$ cat config.mk
export PLATFORM = ihp-sg13g2
export DESIGN_NAME = meas_gate_ctrl
export DESIGN_NICKNAME = d
export VERILOG_FILES = /design/src/rtl/freq_meter_pkg.sv /design/src/rtl/meas_gate_ctrl.sv
export SDC_FILE = /design/constraint.sdc
export NUM_CORES = 1
export LEC_CHECK = 0
export ABC_CLOCK_PERIOD_IN_PS = 1300
export BUFFER_PORTS_ARGS = -buffer_cell sg13g2_buf_2
export CORE_MARGIN = 20
export CORE_UTILIZATION = 35
export CTS_BUF_LIST = sg13g2_buf_4
export DETAILED_ROUTE_END_ITERATION = 8
export HOLD_SLACK_MARGIN = 0.05
export PLACE_DENSITY = 0.67
export SLEW_MARGIN = 20
export SYNTH_ARGS = -nofsm -noshare
export SYNTH_HDL_FRONTEND = slang
export SYNTH_SLANG_ARGS = --single-unit
$ cat constraint.sdc
create_clock -name clk -period 1.3 [get_ports clk]
set_input_delay 0.065 -clock clk [delete_from_list [all_inputs] [get_ports clk]]
set_output_delay 0.065 -clock clk [all_outputs]
set_load 0.03 [all_outputs]
$ cat src/rtl/freq_meter_pkg.sv
// Shared types and default widths for the frequency meter blocks.
package freq_meter_pkg;

    typedef enum logic [2:0] {
        IDLE,
        GATE,
        CAPTURE,
        VALID,
        HOLD
    } gate_state_t;

    localparam int GATE_W_DEF = 27;
    localparam int CNT_W_DEF  = 16;

endpackage

$ cat src/rtl/meas_gate_ctrl.sv
// Measurement-window controller: drives the edge-counter gate, captures the
// settled count and hands it downstream over valid/ready.
module meas_gate_ctrl
    import freq_meter_pkg::*;
#(
    parameter int GATE_W  = GATE_W_DEF,
    parameter int CNT_W   = CNT_W_DEF,
    parameter int HOLDOFF = 2
) (
    input  logic              clk,
    input  logic              rst,
    input  logic              start,
    input  logic              cont,
    input  logic [GATE_W-1:0] gate_len,
    input  logic [CNT_W-1:0]  counter_in,
    output logic              enable,
    output logic [CNT_W-1:0]  result,
    output logic              result_valid,
    input  logic              result_ready,
    output logic              busy
);

    localparam logic [GATE_W-1:0] ONE       = GATE_W'(1);
    localparam logic [GATE_W-1:0] HOLD_LOAD = GATE_W'(HOLDOFF);

    gate_state_t       state, state_nx;
    logic [GATE_W-1:0] cnt, cnt_nx;

    // One down-counter serves both the gate window and the holdoff gap.
    always_comb begin
        state_nx = state;
        cnt_nx   = cnt;
        case (state)
            IDLE: begin
                if (start || cont) begin
                    state_nx = GATE;
                    cnt_nx   = (gate_len == '0) ? ONE : gate_len;
                end
            end
            GATE: begin
                if (cnt == ONE) state_nx = CAPTURE;
                else            cnt_nx   = cnt - ONE;
            end
            CAPTURE: state_nx = VALID;
            VALID: begin
                if (result_ready) begin
                    if (HOLDOFF == 0) begin
                        state_nx = IDLE;
                    end else begin
                        state_nx = HOLD;
                        cnt_nx   = HOLD_LOAD;
                    end
                end
            end
            HOLD: begin
                if (cnt <= ONE) state_nx = IDLE;
                else            cnt_nx   = cnt - ONE;
            end
            default: state_nx = IDLE;
        endcase
    end

    // Outputs are registered from the next state so they line up with it.
    always_ff @(posedge clk) begin
        if (rst) begin
            state        <= IDLE;
            cnt          <= '0;
            enable       <= 1'b0;
            busy         <= 1'b0;
            result       <= '0;
            result_valid <= 1'b0;
        end else begin
            state  <= state_nx;
            cnt    <= cnt_nx;
            enable <= (state_nx == GATE);
            busy   <= (state_nx != IDLE);
            if (state == CAPTURE) begin
                result       <= counter_in;
                result_valid <= 1'b1;
            end else if (state == VALID && result_ready) begin
                result_valid <= 1'b0;
            end
        end
    end

endmodule

$ cat ihp-sg13g2_excerpts/config.mk
# From ihp-sg13g2/config.mk (excerpt)
# The design's config.mk overrides what is set with ?=.
export DONT_USE_CELLS += \
sg13g2_lgcp_1 \
sg13g2_sighold \
sg13g2_slgcp_1 \
sg13g2_dfrbp_2
export IO_PLACER_V ?= Metal2
export IO_PLACER_H ?= Metal3
export CORE_MARGIN ?= 17.5
export PLACE_DENSITY ?= 0.65
export MIN_ROUTING_LAYER    ?= Metal2
export MAX_ROUTING_LAYER    ?= Metal5
$ cat ihp-sg13g2_excerpts/tech.lef
# From ihp-sg13g2/lef/sg13g2_tech.lef (excerpt)
LAYER Metal1
  TYPE ROUTING ;
  DIRECTION HORIZONTAL ;
  PITCH 0.42 ;
  WIDTH 0.16 ;
END Metal1
LAYER Metal2
  TYPE ROUTING ;
  DIRECTION VERTICAL ;
  PITCH 0.48 ;
  WIDTH 0.20 ;
END Metal2
LAYER Metal3
  TYPE ROUTING ;
  DIRECTION HORIZONTAL ;
  PITCH 0.42 ;
  WIDTH 0.20 ;
END Metal3
LAYER Metal4
  TYPE ROUTING ;
  DIRECTION VERTICAL ;
  PITCH 0.48 ;
  WIDTH 0.20 ;
END Metal4
LAYER Metal5
  TYPE ROUTING ;
  DIRECTION HORIZONTAL ;
  PITCH 0.42 ;
  WIDTH 0.20 ;
END Metal5
# From ihp-sg13g2/lef/sg13g2_stdcell.lef (excerpt)
SITE CoreSite
  CLASS CORE ;
  SIZE 0.48 BY 3.78 ;
END CoreSite
$ cat ihp-sg13g2_excerpts/setRC.tcl
# From ihp-sg13g2/setRC.tcl (excerpt)
# kohm/um and pF/um, for estimates until the routed wires are extracted.
set_layer_rc -layer Metal2 -resistance 2.53519E-03 -capacitance 1.69121E-04
set_layer_rc -layer Metal3 -resistance 1.54329E-03 -capacitance 1.82832E-04
set_layer_rc -layer Metal4 -resistance 6.31424E-04 -capacitance 1.66454E-04
set_layer_rc -layer Metal5 -resistance 6.84051E-04 -capacitance 8.57431E-05
set_wire_rc -signal -resistance 2.07259E-03 -capacitance 1.73072E-04
set_wire_rc -clock -resistance 2.48603E-03 -capacitance 1.44812E-04
$ cat ihp-sg13g2_excerpts/cells.lib
/* Excerpt of the cell library that the flow read, with its values unchanged. It holds, for a
   selection of cell families, the type with the most total area after synthesis of the first run.
   It also covers part of the worst setup path after layout of the first run. Delay tables are given
   for some arcs of that path, cut to the rows and columns near its slews and loads. Where several
   tables fit an arc's edges, the slowest sets its delay; tables that set no delay on this path are
   left out. Everything else is left out. */
/* ihp-sg13g2/lib/sg13g2_stdcell_typ_1p20V_25C.lib */
library (sg13g2_stdcell_typ_1p20V_25C) {
  delay_model : table_lookup;
  capacitive_load_unit (1,pf);
  leakage_power_unit : "1pW";
  time_unit : "1ns";
  voltage_unit : "1V";
  nom_temperature : 25;
  nom_voltage : 1.2;
  operating_conditions (sg13g2_stdcell_typ_1p20V_25C) {
    process : 1;
    temperature : 25;
    voltage : 1.2;
  }
  lu_table_template (TIMING_DELAY_7x7ds1) {
    variable_1 : input_net_transition;
    variable_2 : total_output_net_capacitance;
  }
  cell (sg13g2_a21oi_1) {
    area : 9.072;
    cell_leakage_power : 114.477;
    pin (Y) {
      direction : "output";
      function : "!((A1*A2)+B1)";
      max_capacitance : 0.3;
    }
    pin (A1) {
      direction : "input";
      capacitance : 0.00301392;
    }
    pin (A2) {
      direction : "input";
      capacitance : 0.00304949;
    }
    pin (B1) {
      direction : "input";
      capacitance : 0.00287829;
    }
  }
  cell (sg13g2_a221oi_1) {
    area : 14.5152;
    pin (Y) {
      direction : "output";
      function : "!((A1*A2)+(B1*B2)+C1)";
      max_capacitance : 0.3;
      timing () {
        related_pin : "B1";
        timing_sense : negative_unate;
        timing_type : combinational;
        when : "(A1 * !A2 * B2 * !C1)";
        cell_rise (TIMING_DELAY_7x7ds1) {
          index_1 ("0.0186, 0.0966");
          index_2 ("0.001, 0.0234");
          values ( \
            "0.0954356, 0.296232", \
            "0.122105, 0.32595" \
          );
        }
      }
    }
    pin (A1) {
      direction : "input";
      capacitance : 0.00296655;
    }
    pin (A2) {
      direction : "input";
      capacitance : 0.00300247;
    }
    pin (B1) {
      direction : "input";
      capacitance : 0.00292453;
    }
    pin (B2) {
      direction : "input";
      capacitance : 0.00302059;
    }
    pin (C1) {
      direction : "input";
      capacitance : 0.0028559;
    }
  }
  cell (sg13g2_buf_4) {
    area : 14.5152;
    pin (X) {
      direction : "output";
      function : "A";
      max_capacitance : 1.2;
      timing () {
        related_pin : "A";
        timing_sense : positive_unate;
        timing_type : combinational;
        cell_rise (TIMING_DELAY_7x7ds1) {
          index_1 ("0.174, 0.3294");
          index_2 ("0.001, 0.0936");
          values ( \
            "0.142069, 0.221334", \
            "0.186016, 0.270647" \
          );
        }
      }
    }
    pin (A) {
      direction : "input";
      capacitance : 0.00370215;
    }
  }
  cell (sg13g2_dfrbpq_1) {
    area : 48.9888;
    cell_leakage_power : 510.516;
    pin (Q) {
      direction : "output";
      function : "IQ";
      max_capacitance : 0.3;
      timing () {
        related_pin : "CLK";
        timing_sense : non_unate;
        timing_type : rising_edge;
        cell_fall (TIMING_DELAY_7x7ds1) {
          index_1 ("0.0186, 0.0966");
          index_2 ("0.001, 0.0234");
          values ( \
            "0.154285, 0.209118", \
            "0.191894, 0.246853" \
          );
        }
      }
    }
    pin (CLK) {
      direction : "input";
      capacitance : 0.00276968;
    }
    pin (D) {
      direction : "input";
      capacitance : 0.00141962;
    }
    pin (RESET_B) {
      direction : "input";
      capacitance : 0.00508666;
    }
    ff (IQ,IQN) {
      clear : "RESET_B'";
      clocked_on : "CLK";
      next_state : "D";
    }
  }
  cell (sg13g2_nand2_1) {
    area : 7.2576;
    cell_leakage_power : 81.2456;
    pin (Y) {
      direction : "output";
      function : "!(A*B)";
      max_capacitance : 0.3;
    }
    pin (A) {
      direction : "input";
      capacitance : 0.00288593;
    }
    pin (B) {
      direction : "input";
      capacitance : 0.00297812;
    }
  }
  cell (sg13g2_nand4_1) {
    area : 10.8864;
    pin (Y) {
      direction : "output";
      function : "!(A*B*C*D)";
      max_capacitance : 0.3;
      timing () {
        related_pin : "B";
        timing_sense : negative_unate;
        timing_type : combinational;
        cell_fall (TIMING_DELAY_7x7ds1) {
          index_1 ("0.0186, 0.0966, 0.174");
          index_2 ("0.001, 0.0234, 0.039");
          values ( \
            "0.0712232, 0.249198, 0.371532", \
            "0.0971045, 0.281225, 0.404159", \
            "0.115536, 0.311595, 0.435433" \
          );
        }
      }
    }
    pin (A) {
      direction : "input";
      capacitance : 0.00287103;
    }
    pin (B) {
      direction : "input";
      capacitance : 0.00301034;
    }
    pin (C) {
      direction : "input";
      capacitance : 0.00302907;
    }
    pin (D) {
      direction : "input";
      capacitance : 0.00299934;
    }
  }
  cell (sg13g2_nor2_1) {
    area : 7.2576;
    cell_leakage_power : 82.9235;
    pin (Y) {
      direction : "output";
      function : "!(A+B)";
      max_capacitance : 0.3;
    }
    pin (A) {
      direction : "input";
      capacitance : 0.00304068;
    }
    pin (B) {
      direction : "input";
      capacitance : 0.00291906;
    }
  }
  cell (sg13g2_nor4_2) {
    area : 21.7728;
    pin (Y) {
      direction : "output";
      function : "!(A+B+C+D)";
      max_capacitance : 0.6;
      timing () {
        related_pin : "D";
        timing_sense : negative_unate;
        timing_type : combinational;
        cell_rise (TIMING_DELAY_7x7ds1) {
          index_1 ("0.0186, 0.0966, 0.174");
          index_2 ("0.001, 0.0468");
          values ( \
            "0.0622659, 0.339914", \
            "0.0865372, 0.365531", \
            "0.10441, 0.392836" \
          );
        }
      }
    }
    pin (A) {
      direction : "input";
      capacitance : 0.00575888;
    }
    pin (B) {
      direction : "input";
      capacitance : 0.00571716;
    }
    pin (C) {
      direction : "input";
      capacitance : 0.00567206;
    }
    pin (D) {
      direction : "input";
      capacitance : 0.00553397;
    }
  }
  cell (sg13g2_o21ai_1) {
    area : 9.072;
    cell_leakage_power : 126.64;
    pin (Y) {
      direction : "output";
      function : "!((A1+A2)*B1)";
      max_capacitance : 0.3;
      timing () {
        related_pin : "A1";
        timing_sense : negative_unate;
        timing_type : combinational;
        cell_rise (TIMING_DELAY_7x7ds1) {
          index_1 ("0.0186, 0.0966, 0.174, 0.3294");
          index_2 ("0.001, 0.0234");
          values ( \
            "0.0668415, 0.223627", \
            "0.0953483, 0.256032", \
            "0.113884, 0.283765", \
            "0.14018, 0.334521" \
          );
        }
      }
    }
    pin (A1) {
      direction : "input";
      capacitance : 0.00337155;
    }
    pin (A2) {
      direction : "input";
      capacitance : 0.0033406;
    }
    pin (B1) {
      direction : "input";
      capacitance : 0.00320963;
    }
  }
  cell (sg13g2_or4_2) {
    area : 16.3296;
    pin (X) {
      direction : "output";
      function : "(A+B+C+D)";
      max_capacitance : 0.6;
      timing () {
        related_pin : "B";
        timing_sense : positive_unate;
        timing_type : combinational;
        cell_fall (TIMING_DELAY_7x7ds1) {
          index_1 ("0.0186, 0.0966");
          index_2 ("0.001, 0.0468");
          values ( \
            "0.226724, 0.332151", \
            "0.253257, 0.358617" \
          );
        }
      }
    }
    pin (A) {
      direction : "input";
      capacitance : 0.00256792;
    }
    pin (B) {
      direction : "input";
      capacitance : 0.00249513;
    }
    pin (C) {
      direction : "input";
      capacitance : 0.0024635;
    }
    pin (D) {
      direction : "input";
      capacitance : 0.00237806;
    }
  }
}
Use of the excerpt's cells after synthesis of the first run
{"cell_type": "dfrbpq_1", "n": 49, "total_area_um2": 2400.5}
{"cell_type": "a21oi_1", "n": 54, "total_area_um2": 489.9}
{"cell_type": "nand2_1", "n": 38, "total_area_um2": 275.8}
{"cell_type": "o21ai_1", "n": 25, "total_area_um2": 226.8}
{"cell_type": "nor2_1", "n": 28, "total_area_um2": 203.2}
{"cell_type": "a221oi_1", "n": 8, "total_area_um2": 116.1}
{"cell_type": "nor4_2", "n": 3, "total_area_um2": 65.3}
{"cell_type": "nand4_1", "n": 4, "total_area_um2": 43.5}
{"cell_type": "or4_2", "n": 1, "total_area_um2": 16.3}
{"cell_type": "buf_4", "n": 1, "total_area_um2": 14.5}
{"cell_type": "other types (25)", "n": 152, "total_area_um2": 1608.8}
{"cell_type": "total", "n": 363, "total_area_um2": 5460.8}

Cell delays on the worst setup path of the routed design of the first run
Extracted parasitics: loads include the wires, and delays are computed at the effective capacitance, not at the whole load.
{"block": "layout_launch", "kind": "register to register", "launch_clock_arrival_ns": 0.2292}
{"cell_type": "dfrbpq_1", "pins": "CLK to Q", "edge_in_out": "rise to fall", "wire_delay_in_ns": 0.0000, "input_transition_ns": 0.0504, "load_cap_pF": 0.0084, "cell_delay_ns": 0.1876, "out_arrival_ns": 0.4168}
{"cell_type": "or4_2", "pins": "B to X", "edge_in_out": "fall to fall", "wire_delay_in_ns": 0.0001, "input_transition_ns": 0.0346, "load_cap_pF": 0.0168, "cell_delay_ns": 0.2683, "out_arrival_ns": 0.6853}
{"cell_type": "nor4_2", "pins": "D to Y", "edge_in_out": "fall to rise", "wire_delay_in_ns": 0.0004, "input_transition_ns": 0.0728, "load_cap_pF": 0.0084, "cell_delay_ns": 0.1242, "out_arrival_ns": 0.8098}
{"cell_type": "nand4_1", "pins": "B to Y", "edge_in_out": "rise to fall", "wire_delay_in_ns": 0.0001, "input_transition_ns": 0.1329, "load_cap_pF": 0.0077, "cell_delay_ns": 0.1621, "out_arrival_ns": 0.9721}
{"cell_type": "o21ai_1", "pins": "A1 to Y", "edge_in_out": "fall to rise", "wire_delay_in_ns": 0.0001, "input_transition_ns": 0.1302, "load_cap_pF": 0.0158, "cell_delay_ns": 0.2119, "out_arrival_ns": 1.1841}
{"cell_type": "buf_4", "pins": "A to X", "edge_in_out": "rise to rise", "wire_delay_in_ns": 0.0002, "input_transition_ns": 0.1909, "load_cap_pF": 0.0565, "cell_delay_ns": 0.1943, "out_arrival_ns": 1.3785}
{"cell_type": "buf_8", "pins": "A to X", "edge_in_out": "rise to rise", "wire_delay_in_ns": 0.0006, "input_transition_ns": 0.0755, "load_cap_pF": 0.0173, "cell_delay_ns": 0.0899, "out_arrival_ns": 1.4690}
{"cell_type": "a21oi_2", "pins": "B1 to Y", "edge_in_out": "rise to fall", "wire_delay_in_ns": 0.0001, "input_transition_ns": 0.0246, "load_cap_pF": 0.0071, "cell_delay_ns": 0.0290, "out_arrival_ns": 1.4981}
{"cell_type": "a221oi_1", "pins": "B1 to Y", "edge_in_out": "fall to rise", "wire_delay_in_ns": 0.0001, "input_transition_ns": 0.0494, "load_cap_pF": 0.0021, "cell_delay_ns": 0.1160, "out_arrival_ns": 1.6142}
{"block": "layout_path_end", "arrival_ns": 1.6142, "required_time_ns": 1.3934, "path_slack_ns": -0.2208}

==> results of run 1 <==
worst paths after layout:
kind	start	to	slack, ns
worst max-delay path	cnt[12]	cnt[19]	-0.22
worst min-delay path	gate_len[3]	cnt[3]	0.07
worst max register to register	cnt[12]	cnt[19]	-0.22
worst min register to register	result[11]	result[11]	0.30
logic make-up after synthesis:
kind of cell,after synthesis
AOI/OAI and AO/OA,113
xor gates and xnor gates,5
buffers and inverters,38
DFF,49
other,1
and+or+nand+nor,157
where the power goes:
group | internal [mW] | switching [mW]
clock | 0.272 | 0.349
sequential | 2.16 | 0.0345
combinational | 0.390 | 0.433
critical path: stages (launching register included):
cell and delay (ns):
sg13g2_dfrbpq_1 0.19, sg13g2_or4_2 0.27, sg13g2_nor4_2 0.12, sg13g2_nand4_1 0.16
sg13g2_o21ai_1 0.21, sg13g2_buf_4 0.19, sg13g2_buf_8 0.09, sg13g2_a21oi_2 0.03
sg13g2_a221oi_1 0.12
synth_stat cells (2+ instances only):
| master | instances | share of area (%) |
|---|---|---|
| sg13g2_and2_1 | 11 | 1.8 |
| sg13g2_a21o_1 | 9 | 2.1 |
| sg13g2_or2_1 | 14 | 2.3 |
| sg13g2_nand2_1 | 38 | 5.1 |
| sg13g2_nor4_1 | 13 | 2.6 |
| sg13g2_nor2b_1 | 11 | 1.8 |
| sg13g2_a22oi_1 | 15 | 3.0 |
| sg13g2_and3_1 | 2 | 0.47 |
| sg13g2_buf_1 | 12 | 1.6 |
| sg13g2_buf_2 | 2 | 0.33 |
| sg13g2_a221oi_1 | 8 | 2.1 |
| sg13g2_nor2_1 | 28 | 3.7 |
| sg13g2_or4_1 | 4 | 1.1 |
| sg13g2_xnor2_1 | 2 | 0.53 |
| sg13g2_nor3_2 | 2 | 0.60 |
| sg13g2_or3_1 | 2 | 0.47 |
| sg13g2_xor2_1 | 3 | 0.80 |
| sg13g2_nor4_2 | 3 | 1.2 |
| sg13g2_nand2b_1 | 4 | 0.66 |
| sg13g2_a21oi_1 | 54 | 9.0 |
| sg13g2_o21ai_1 | 25 | 4.2 |
| sg13g2_nor3_1 | 12 | 2.0 |
| sg13g2_or2_2 | 2 | 0.40 |
| sg13g2_nand3_1 | 5 | 0.83 |
| sg13g2_nand4_1 | 4 | 0.80 |
| sg13g2_inv_1 | 15 | 1.5 |
| sg13g2_buf_8 | 6 | 2.6 |
| sg13g2_dfrbpq_1 | 49 | 44 |
| sg13g2_a21oi_2 | 2 | 0.53 |
through the flow:
stage / instance area [sq um] / TNS, ns / hold WS, ns / util, %
CTS: 7340 / -4.85 / 0.0550 / 48.8
global route: 7360 / -7.18 / 0.0585 / 49.0
floorplan: 5820 / -1.62 / 0.128 / -
global placement: 6760 / -1.77 / 0.235 / 44.9
finish: 7360 / -4.85 / 0.0742 / 49.0
detailed placement: 6760 / -4.62 / 0.239 / 44.9
registers in the layout, summed over array words and instances (netlist names):
register	flops
state	3
busy	1
cnt	27
result_valid	1
enable	1
result	16
metal layers:
| layer | global-route usage [%] | part of all wire, % | up-vias |
|---|---|---|---|
| Metal5 | 0 | 0 | - |
| Metal4 | 0 | 4.7 | 0 |
| Metal3 | 9.35 | 39 | 84 |
| Metal2 | 17.6 | 57 | 1449 |
| Metal1 | - | - | 1706 |
area by class of cell:
type	count	area, sq um	area share (%)
Multi-Input combinational cell	275	2670	36.3
Sequential cell	49	2400	32.6
Timing Repair Buffer	175	1680	22.8
Tie cell	49	356	4.83
Clock buffer	9	131	1.77
Inverter	15	81.6	1.11
Clock inverter	7	38.1	0.517
timing repair:
action | CTS | global route
resized for setup | 11 | 1
setup buffers | 7 | 2
hold endpoints to repair | 19 | 0
hold buffers | 17 | 0
pin swaps | 22 | 6
setup endpoints to repair | 27 | 30
==> reports/qor.tcl, run 1 <==
set qor(outcome) {complete, but fails checks}
set qor(violations) {setup timing}
set qor(grt_max_degree) 9
set qor(grt_util_all_layers_pct) 6.51
set qor(mapped_area_sq_um) 5460
set qor(cts-buffers-inserted) 9
set qor(yosys_register_bits) 49
set qor(synth_mux_area_share_pct) 0
set qor(fin_skew_ns) 0.00565
set qor(post_route_cells_drive_above_1_share_pct) 18.7
set qor(fp.coreArea_sq_um) 15000
set qor(synthesis.yosys.warnings) 1
set qor(cts_tree) {built}
set qor(clock_pin_transition_on_the_worst_setup_and_hold_timing_paths_ns) 0.05
set qor(max_capacitance_violation_count) 0
set qor(wire_length_of_the_first_global_routing_pass_um) 20100
set qor(first_pass_iters) 4
set qor(setup.worst_path.end_class) {flop}
set qor(synthDistinctLibCells) 35
set qor(leakagePower_nw) 515
set qor(place_congestion) 0.477
set qor(io_pins) 67
set qor(critical_path_required_ns) 1.39
set qor(vdd_ir_drop_max_v) 0.0138
set qor(unrepaired_setup_endpoints_after_global_routing) {yes}
set qor(finalWirelength_um) 12800
set qor(finalCritPeriodShare_pct) 117
set qor(fanout_violations) 0
set qor(first_global_vias) 3269
set qor(placement.io_buffers) 66
set qor(max_freq_ghz) 0.658
set qor(overall_die_area_sq_um) 27200
set qor(post_detailed_route_via_to_cell_ratio) 5.59
set qor(placementRows) 32
set qor(die_height_um) 165
set qor(reg2regPathDepth) 8
set qor(hold_class) {input pin to flop}
set qor(post_synth_xor_area_fraction_pct) 1.33
set qor(number_of_antenna_violations_at_the_first_check_in_global_routing) 0
set qor(initial_standard_cell_utilization_of_the_core_pct) 36.3
set qor(worst_ep_arrival_time_ns) 1.61
set qor(dp_hpwl_um) 10200
set qor(tapcell.inserted) 0
set qor(place_inst) 537
set qor(final.fill_count) 916
set qor(pre_cts_ws_ns) -0.226
set qor(power.density_cell_area_nw_per_um2) 494
set qor(remaining_drc_errors) 0
set qor(ys.flop_type) {sg13g2_dfrbpq_1}
set qor(synth_comb_area_leader) {simple AND/OR/NAND/NOR gates}
set qor(timing.final.hold_violations) 0
set qor(routedLengthmetal2_um) 7240
set qor(cts.htree.levels) 3
set qor(critical_path.startpoint_type) {flop}
set qor(drt_iter0_markers) 239
set qor(hold_path_depth) 3
set qor(timing_worst_setup_path_type) {flop to flop}
set qor(synthesis.instances) 363
set qor(drtAntennaViolNets) 0
set qor(routed-wl-metal3_um) 4970
set qor(route.detailed.wl_per_inst_um) 22.1
set qor(worst_skew_pair_later_pin_latency_ns) 0.23
set qor(slew_violations) 0
set qor(crit_fanout) 7
set qor(grt_overflow_total) 0
set qor(syn_avg_cell_area_sq_um) 15.0
set qor(clockRootBuffer) {sg13g2_buf_4}
set qor(seq_area_frac_synth_pct) 44.0
set qor(antenna_cells_inserted) 0
set qor(final_nets) 622
set qor(chipWidth_um) 165
set qor(routed-via-count) 3239
set qor(metal4RoutedLength_um) 603
set qor(synth_compound_gate_area_share_pct) 20.9
set qor(layout-area-overhead-vs-synth_pct) 34.9
set qor(timing.final.ws_setup_ns) -0.221
set qor(design_power_total_mw) 3.63
set qor(post_synth_and_or_nand_nor_area_fraction_pct) 26.3
set qor(worst_slew_margin_rel_pct) 91.0
set qor(setup_viol) 27
set qor(fin_crit_ns) 1.52
set qor(worst_slew_pin_slew_ns) 0.226
set qor(stdcell_count) 579
set qor(layout.cells.most_common_list) {sg13g2_buf_2, sg13g2_buf_1, sg13g2_a21oi_1}
set qor(clockBufferDepth) 2
set qor(clock_sink_count) 49
Power figures use the tool's default switching activity.
==> inputs of run 2 (changes only) <==
--- a/config.mk
+++ b/config.mk
@@ -7,12 +7,14 @@
 export LEC_CHECK = 0
 export ABC_CLOCK_PERIOD_IN_PS = 1300
 export BUFFER_PORTS_ARGS = -buffer_cell sg13g2_buf_2
+export CAP_MARGIN = 0
+export CELL_PAD_IN_SITES_DETAIL_PLACEMENT = 0
+export CELL_PAD_IN_SITES_GLOBAL_PLACEMENT = 2
 export CORE_MARGIN = 20
-export CORE_UTILIZATION = 35
-export CTS_BUF_LIST = sg13g2_buf_4
+export CORE_UTILIZATION = 32
 export DETAILED_ROUTE_END_ITERATION = 8
 export HOLD_SLACK_MARGIN = 0.05
-export PLACE_DENSITY = 0.67
+export PLACE_DENSITY = 0.87
 export SLEW_MARGIN = 20
 export SYNTH_ARGS = -nofsm -noshare
 export SYNTH_HDL_FRONTEND = slang
==> run 2 against run 1 <==
  * The flow still finishes with violations (setup timing)
  * Clock power is 2% higher
  * Die area is 7.1% higher
  * Maximum frequency is 2.6% lower
  * Non-clock buffer count is 7 higher
  * Sequential cell count stayed put
  * Register-to-register slack worse by 0.04 ns
  * Final area is 2.0% higher
  * Global-route usage is 0.11 points lower
  * Critical endpoint is now cnt[13]
  * Largest cell class unchanged
  * Largest power group unchanged
==> reports/qor.tcl, run 2 (synthesized netlist as in run 1, its figures left out) <==
set qor(setup_total_negative_slack_ns) -6.59
set qor(die_height_um) 171
set qor(power_switching_mw) 0.847
set qor(max_freq_ghz) 0.640
set qor(layout_commonest_cell) {sg13g2_buf_2}
set qor(clock_pin_transition_on_the_worst_setup_and_hold_timing_paths_ns) 0.05
set qor(route.detailed.wl_per_inst_um) 23.2
set qor(dp_hpwl_um) 10600
set qor(crit_chain) {or4_2 -> nor4_2 -> nand4_1 -> o21ai_1 -> buf_4 -> buf_2 -> a221oi_1 -> nor3_1}
set qor(power.density_cell_area_nw_per_um2) 494
set qor(routed-wl-metal3_um) 5510
set qor(cts.htree.levels) 3
set qor(largest_register) {cnt}
set qor(worst_slew_pin_slew_ns) 0.250
set qor(clockBufferDepth) 2
set qor(post_route_cells_drive_above_1_share_pct) 21.2
set qor(max_ffs_per_register) 27
set qor(final_util_pct) 46.3
set qor(hold_class) {input pin to flop}
set qor(timing_worst_setup_path_type) {flop to flop}
set qor(critical_path_required_ns) 1.40
set qor(initial_standard_cell_utilization_of_the_core_pct) 33.7
set qor(overall_die_area_sq_um) 29100
set qor(violations) {setup timing}
set qor(slew_violations) 0
set qor(cp_top_family) {simple AND/OR/NAND/NOR gates}
set qor(fin_skew_ns) 0.00519
set qor(worst_ep_arrival_time_ns) 1.66
set qor(crit_fanout) 6
set qor(final_nets) 629
set qor(fin_crit_ns) 1.56
set qor(placement.io_buffers) 66
set qor(placementRows) 33
set qor(metal4RoutedLength_um) 399
set qor(chipWidth_um) 171
set qor(clockRootBuffer) {sg13g2_buf_4}
set qor(wire_length_of_the_first_global_routing_pass_um) 21100
set qor(clock_sink_count) 49
set qor(routed-via-count) 3200
set qor(io_pins) 67
set qor(drtAntennaViolNets) 0
set qor(power_share_of_the_sequential_group_pct) 59.2
set qor(worst_skew_pair_later_pin_latency_ns) 0.23
set qor(first_global_vias) 3347
set qor(unrepaired_setup_endpoints_after_global_routing) {yes}
set qor(layout.cells.most_common_list) {sg13g2_buf_2, sg13g2_buf_1, sg13g2_a21oi_1}
set qor(grt_util_all_layers_pct) 6.40
set qor(clock_power_share_pct) 17.0
set qor(max_capacitance_violation_count) 0
set qor(cp_slowest_cell) {sg13g2_or4_2}
set qor(post_detailed_route_via_to_cell_ratio) 5.46
set qor(internal-power_mw) 2.86
set qor(critical_path.startpoint_type) {flop}
set qor(remaining_drc_errors) 0
set qor(grt_overflow_total) 0
set qor(buffering_stage_count_on_the_worst_path_with_inverters_included) 2
set qor(worst_slew_margin_rel_pct) 90.0
set qor(timing.final.hold_violations) 0
set qor(cts-buffers-inserted) 9
set qor(layout-area-overhead-vs-synth_pct) 37.5
set qor(setup_viol) 32
set qor(outcome) {complete, but fails checks}
set qor(fanout_violations) 0
set qor(first_pass_iters) 4
set qor(setup.worst_path.end_class) {flop}
set qor(finalWirelength_um) 13600
set qor(drt_iter0_markers) 150
set qor(leakagePower_nw) 577
set qor(cts_tree) {built}
set qor(fp.coreArea_sq_um) 16200
set qor(routedLengthmetal2_um) 7670
set qor(cp_slowest_stage_delay_ns) 0.28
set qor(tapcell.inserted) 0
set qor(power_switching_share_pct) 22.8
set qor(antenna_cells_inserted) 0
set qor(finalCritPeriodShare_pct) 120
set qor(number_of_antenna_violations_at_the_first_check_in_global_routing) 0
set qor(place_congestion) 0.488
set qor(vdd_ir_drop_max_v) 0.00479
set qor(combPwrFrac_pct) 23.8
set qor(grt_max_degree) 9
set qor(timing.final.ws_setup_ns) -0.262
set qor(layout_top_registers) {cnt: 27 flops, result: 16 flops, state: 3 flops}
[run 2: cell types whose count changed in the layout (fill, tap and decap cells not counted), sizes merged]
| cell | previous run | this run |
|---|---|---|
| dlygate4sd3 | 17 | 18 |
| buf | 167 | 173 |
[run 2: layout make-up]
| type | count | area [sq um] |
|---|---|---|
| Fill cell | 1027 | 8720 |
| Clock inverter | 7 | 38.1 |
| Tie cell | 49 | 356 |
| Inverter | 15 | 81.6 |
| Clock buffer | 9 | 131 |
| Sequential cell | 49 | 2410 |
| Timing Repair Buffer | 182 | 1810 |
| Multi-Input combinational cell | 275 | 2690 |
[run 2: repair_timing]
action	CTS	global route
hold buffers	17	1
gates resized for setup	5	12
setup endpoints to repair	28	32
endpoints found under the hold margin	18	1
setup buffers	4	10
pin swaps	32	13
[run 2: worst paths after layout]
check	end	cells past startpoint	start	slack, ns
worst max-delay path	cnt[13]	8	cnt[12]	-0.26
worst min-delay path	cnt[3]	3	gate_len[3]	0.08
worst max register to register	cnt[13]	8	cnt[12]	-0.26
worst min register to register	result[8]	2	result[8]	0.30
[run 2: layer usage]
metal | up-vias | part of all wire [%] | GRT usage (%)
Metal1 | 1720 | - | -
Metal2 | 1421 | 56 | 16.6
Metal3 | 59 | 41 | 9.52
Metal4 | 0 | 2.9 | 0.348
Metal5 | - | 0 | 0
[run 2: power by group through the flow]
stage               clock [mW]  sequential [mW]  combinational (mW)
finish                   0.632             2.19               0.882
CTS                      0.667             2.19               0.841
floorplan                    0             2.24               0.467
detailed placement           0             2.22               0.783
global placement             0             2.22               0.776
global route             0.719             2.20               0.962
[run 2: worst register-to-register path: cells and delay by family (launching register included)]
kind / cells / stage delay [ns]
compound gates: 2 / 0.23
buf+inv: 2 / 0.26
flops: 1 / 0.19
simple gates: 4 / 0.74
[run 2: metrics by stage]
step	total power, mW	setup WS, ns	cell area, sq um	std cells	hold WS (ns)
final	3.71	-0.262	7510	586	0.0824
after global routing	3.88	-0.313	7510	586	0.0683
after CTS	3.70	-0.180	7400	577	0.0431
after detailed placement	3.00	-0.177	6880	540	0.239
after floorplan	2.71	-0.0845	5820	411	0.128
after global placement	3.00	-0.137	6880	540	0.236
==> inputs of run 3 (changes only) <==
--- a/config.mk
+++ b/config.mk
@@ -12,6 +12,7 @@
 export CELL_PAD_IN_SITES_GLOBAL_PLACEMENT = 2
 export CORE_MARGIN = 20
 export CORE_UTILIZATION = 32
+export CTS_BUF_LIST = sg13g2_buf_8 sg13g2_buf_16
 export DETAILED_ROUTE_END_ITERATION = 8
 export HOLD_SLACK_MARGIN = 0.05
 export PLACE_DENSITY = 0.87
==> run 3 against run 2 <==
  * The run still ends with setup timing unresolved
  * Cell count decreased by 2.2%
  * Non-clock buffer count decreased by 13
  * Clock power increased by 47%
  * Critical path depth unchanged
  * Critical endpoint is now cnt[19]
  * Highest routed layer is now Metal5
==> reports/qor.tcl, run 3 (synthesized netlist as in run 1, its figures left out) <==
set qor(outcome) {complete, but fails checks}
set qor(violations) {setup timing}
set qor(crit_fanout) 8
set qor(wire_length_of_the_first_global_routing_pass_um) 20900
set qor(tapcell.inserted) 0
set qor(power.density_cell_area_nw_per_um2) 538
set qor(initial_standard_cell_utilization_of_the_core_pct) 33.7
set qor(reg2regPathDepth) 8
set qor(chipWidth_um) 171
set qor(max_capacitance_violation_count) 0
set qor(layout.cells.most_common_list) {sg13g2_buf_2, sg13g2_buf_1, sg13g2_a21oi_1}
set qor(final_nets) 616
set qor(drtAntennaViolNets) 0
set qor(placement.io_buffers) 66
set qor(clockRootBuffer) {sg13g2_buf_8}
set qor(worst_skew_pair_later_pin_latency_ns) 0.18
set qor(placementRows) 33
set qor(critical_path.startpoint_type) {flop}
set qor(dp_hpwl_um) 10600
set qor(final.fill_count) 1037
set qor(first_pass_iters) 4
set qor(post_route_cells_drive_above_1_share_pct) 21.3
set qor(grt_overflow_total) 0
set qor(place_inst) 540
set qor(unrepaired_setup_endpoints_after_global_routing) {yes}
set qor(worstReg2RegStart) {cnt[13]}
set qor(hold_class) {input pin to flop}
set qor(finalCritPeriodShare_pct) 117
set qor(max_freq_ghz) 0.659
set qor(grtUsagemetal3_pct) 9.46
set qor(max_ffs_per_register) 27
set qor(worst_hold_slack_ns) 0.0631
set qor(leakagePower_nw) 582
set qor(setup.worst_path.end_class) {flop}
set qor(worst_slew_margin_rel_pct) 90.0
set qor(worst_slew_pin_slew_ns) 0.250
set qor(cts.htree.levels) 3
set qor(finalWirelength_um) 13300
set qor(pre_cts_ws_ns) -0.177
set qor(overall_die_area_sq_um) 29100
set qor(place_congestion) 0.488
set qor(route.detailed.wl_per_inst_um) 23.3
set qor(hold_start) {counter_in[1]}
set qor(drt_iter0_markers) 124
set qor(metal4RoutedLength_um) 423
set qor(timing.final.ws_setup_ns) -0.218
set qor(area_of_all_placed_cells_without_fillers_sq_um) 7410
set qor(setup_viol) 31
set qor(final_util_pct) 45.7
set qor(post_detailed_route_via_to_cell_ratio) 5.52
set qor(fin_skew_ns) 0.00311
set qor(gr-usage-metal4_pct) 0.348
set qor(layout-area-overhead-vs-synth_pct) 35.6
set qor(clock_pin_transition_on_the_worst_setup_and_hold_timing_paths_ns) 0.03
set qor(timing.final.hold_violations) 0
set qor(routedLengthmetal2_um) 7480
set qor(grt_util_all_layers_pct) 6.35
set qor(worst_ep_arrival_time_ns) 1.55
set qor(timing.reg2reg.setup_slack_ns) -0.22
set qor(most_used_layer_global_route) {Metal2}
set qor(rr_endpoint) {cnt[19]}
set qor(clockBufferDepth) 2
set qor(routed-via-count) 3164
set qor(cts_tree) {built}
set qor(fin_crit_ns) 1.52
set qor(stdcell_count) 573
set qor(vdd_ir_drop_max_v) 0.00925
set qor(hold_path_depth) 3
set qor(use_metal2_pct) 16.5
set qor(critical_path_required_ns) 1.33
set qor(fp.coreArea_sq_um) 16200
set qor(layout_commonest_cell) {sg13g2_buf_2}
set qor(slew_violations) 0
set qor(largest_register) {cnt}
set qor(hold_end) {result[1]}
set qor(antenna_cells_inserted) 0
set qor(io_pins) 67
set qor(layout_top_registers) {cnt: 27 flops, result: 16 flops, state: 3 flops}
set qor(first_global_vias) 3305
set qor(cts-buffers-inserted) 9
set qor(remaining_drc_errors) 0
set qor(timing_worst_setup_path_type) {flop to flop}
set qor(number_of_antenna_violations_at_the_first_check_in_global_routing) 0
set qor(post_dp_cell_area_sq_um) 6880
set qor(clock_sink_count) 49
set qor(die_height_um) 171
set qor(routed-wl-metal3_um) 5390
set qor(grt_max_degree) 9
set qor(fanout_violations) 0
[run 3: where the power goes]
part / switching [mW] / internal (mW) / total, mW
clock: 0.403 / 0.526 / 0.929
sequential: 0.0366 / 2.17 / 2.20
combinational: 0.441 / 0.409 / 0.849
[run 3: worst max path at each step]
stage,end,depth (start not counted),startpoint
after global routing,cnt[10],8,cnt[13]
after detailed placement,cnt[19],8,cnt[5]
after floorplan,cnt[19],8,cnt[5]
after CTS,cnt[19],8,cnt[5]
final,cnt[19],8,cnt[13]
after global placement,cnt[10],8,cnt[13]
[run 3: critical path, stage by stage, from the launching register on]
cell             delay [ns]
sg13g2_dfrbpq_1        0.19
sg13g2_or4_2           0.29
sg13g2_nor4_2          0.13
sg13g2_nand4_1         0.17
sg13g2_o21ai_1         0.19
sg13g2_buf_4           0.17
sg13g2_buf_8           0.09
sg13g2_a21oi_2         0.03
sg13g2_a221oi_1        0.12
[run 3: per-layer routing]
layer	vias to the layer above	part of all wire [%]
Metal1	1695	-
Metal2	1390	56
Metal3	75	40
Metal4	4	3.2
Metal5	-	0.25
[run 3: area by class of cell]
class                   instances  area (sq um)  area share (%)
multi-input cells             275          2680            36.2
flip-flops and latches         49          2400            32.5
repair buffers                169          1630            22.1
tie cells                      49           356            4.80
clock buffers                   9           212            2.87
inverters                      15          81.6            1.10
clock inverters                 7          38.1           0.514
[run 3: stage by stage]
stage	TNS, ns	power (mW)
2_1_floorplan	-1.62	2.71
3_3_place_gp	-3.12	3.00
3_5_place_dp	-3.91	3.00
4_1_cts	-3.76	3.99
5_1_grt	-7.68	4.16
6_report	-5.57	3.98
[run 3: timing repair]
| item | CTS | global route |
|---|---|---|
| gates resized for setup | 4 | 11 |
| endpoints found under the hold margin | 9 | 0 |
| hold buffers | 9 | 0 |
| setup endpoints to repair | 28 | 32 |
| setup buffers | 4 | 5 |
| pin swaps | 32 | 9 |
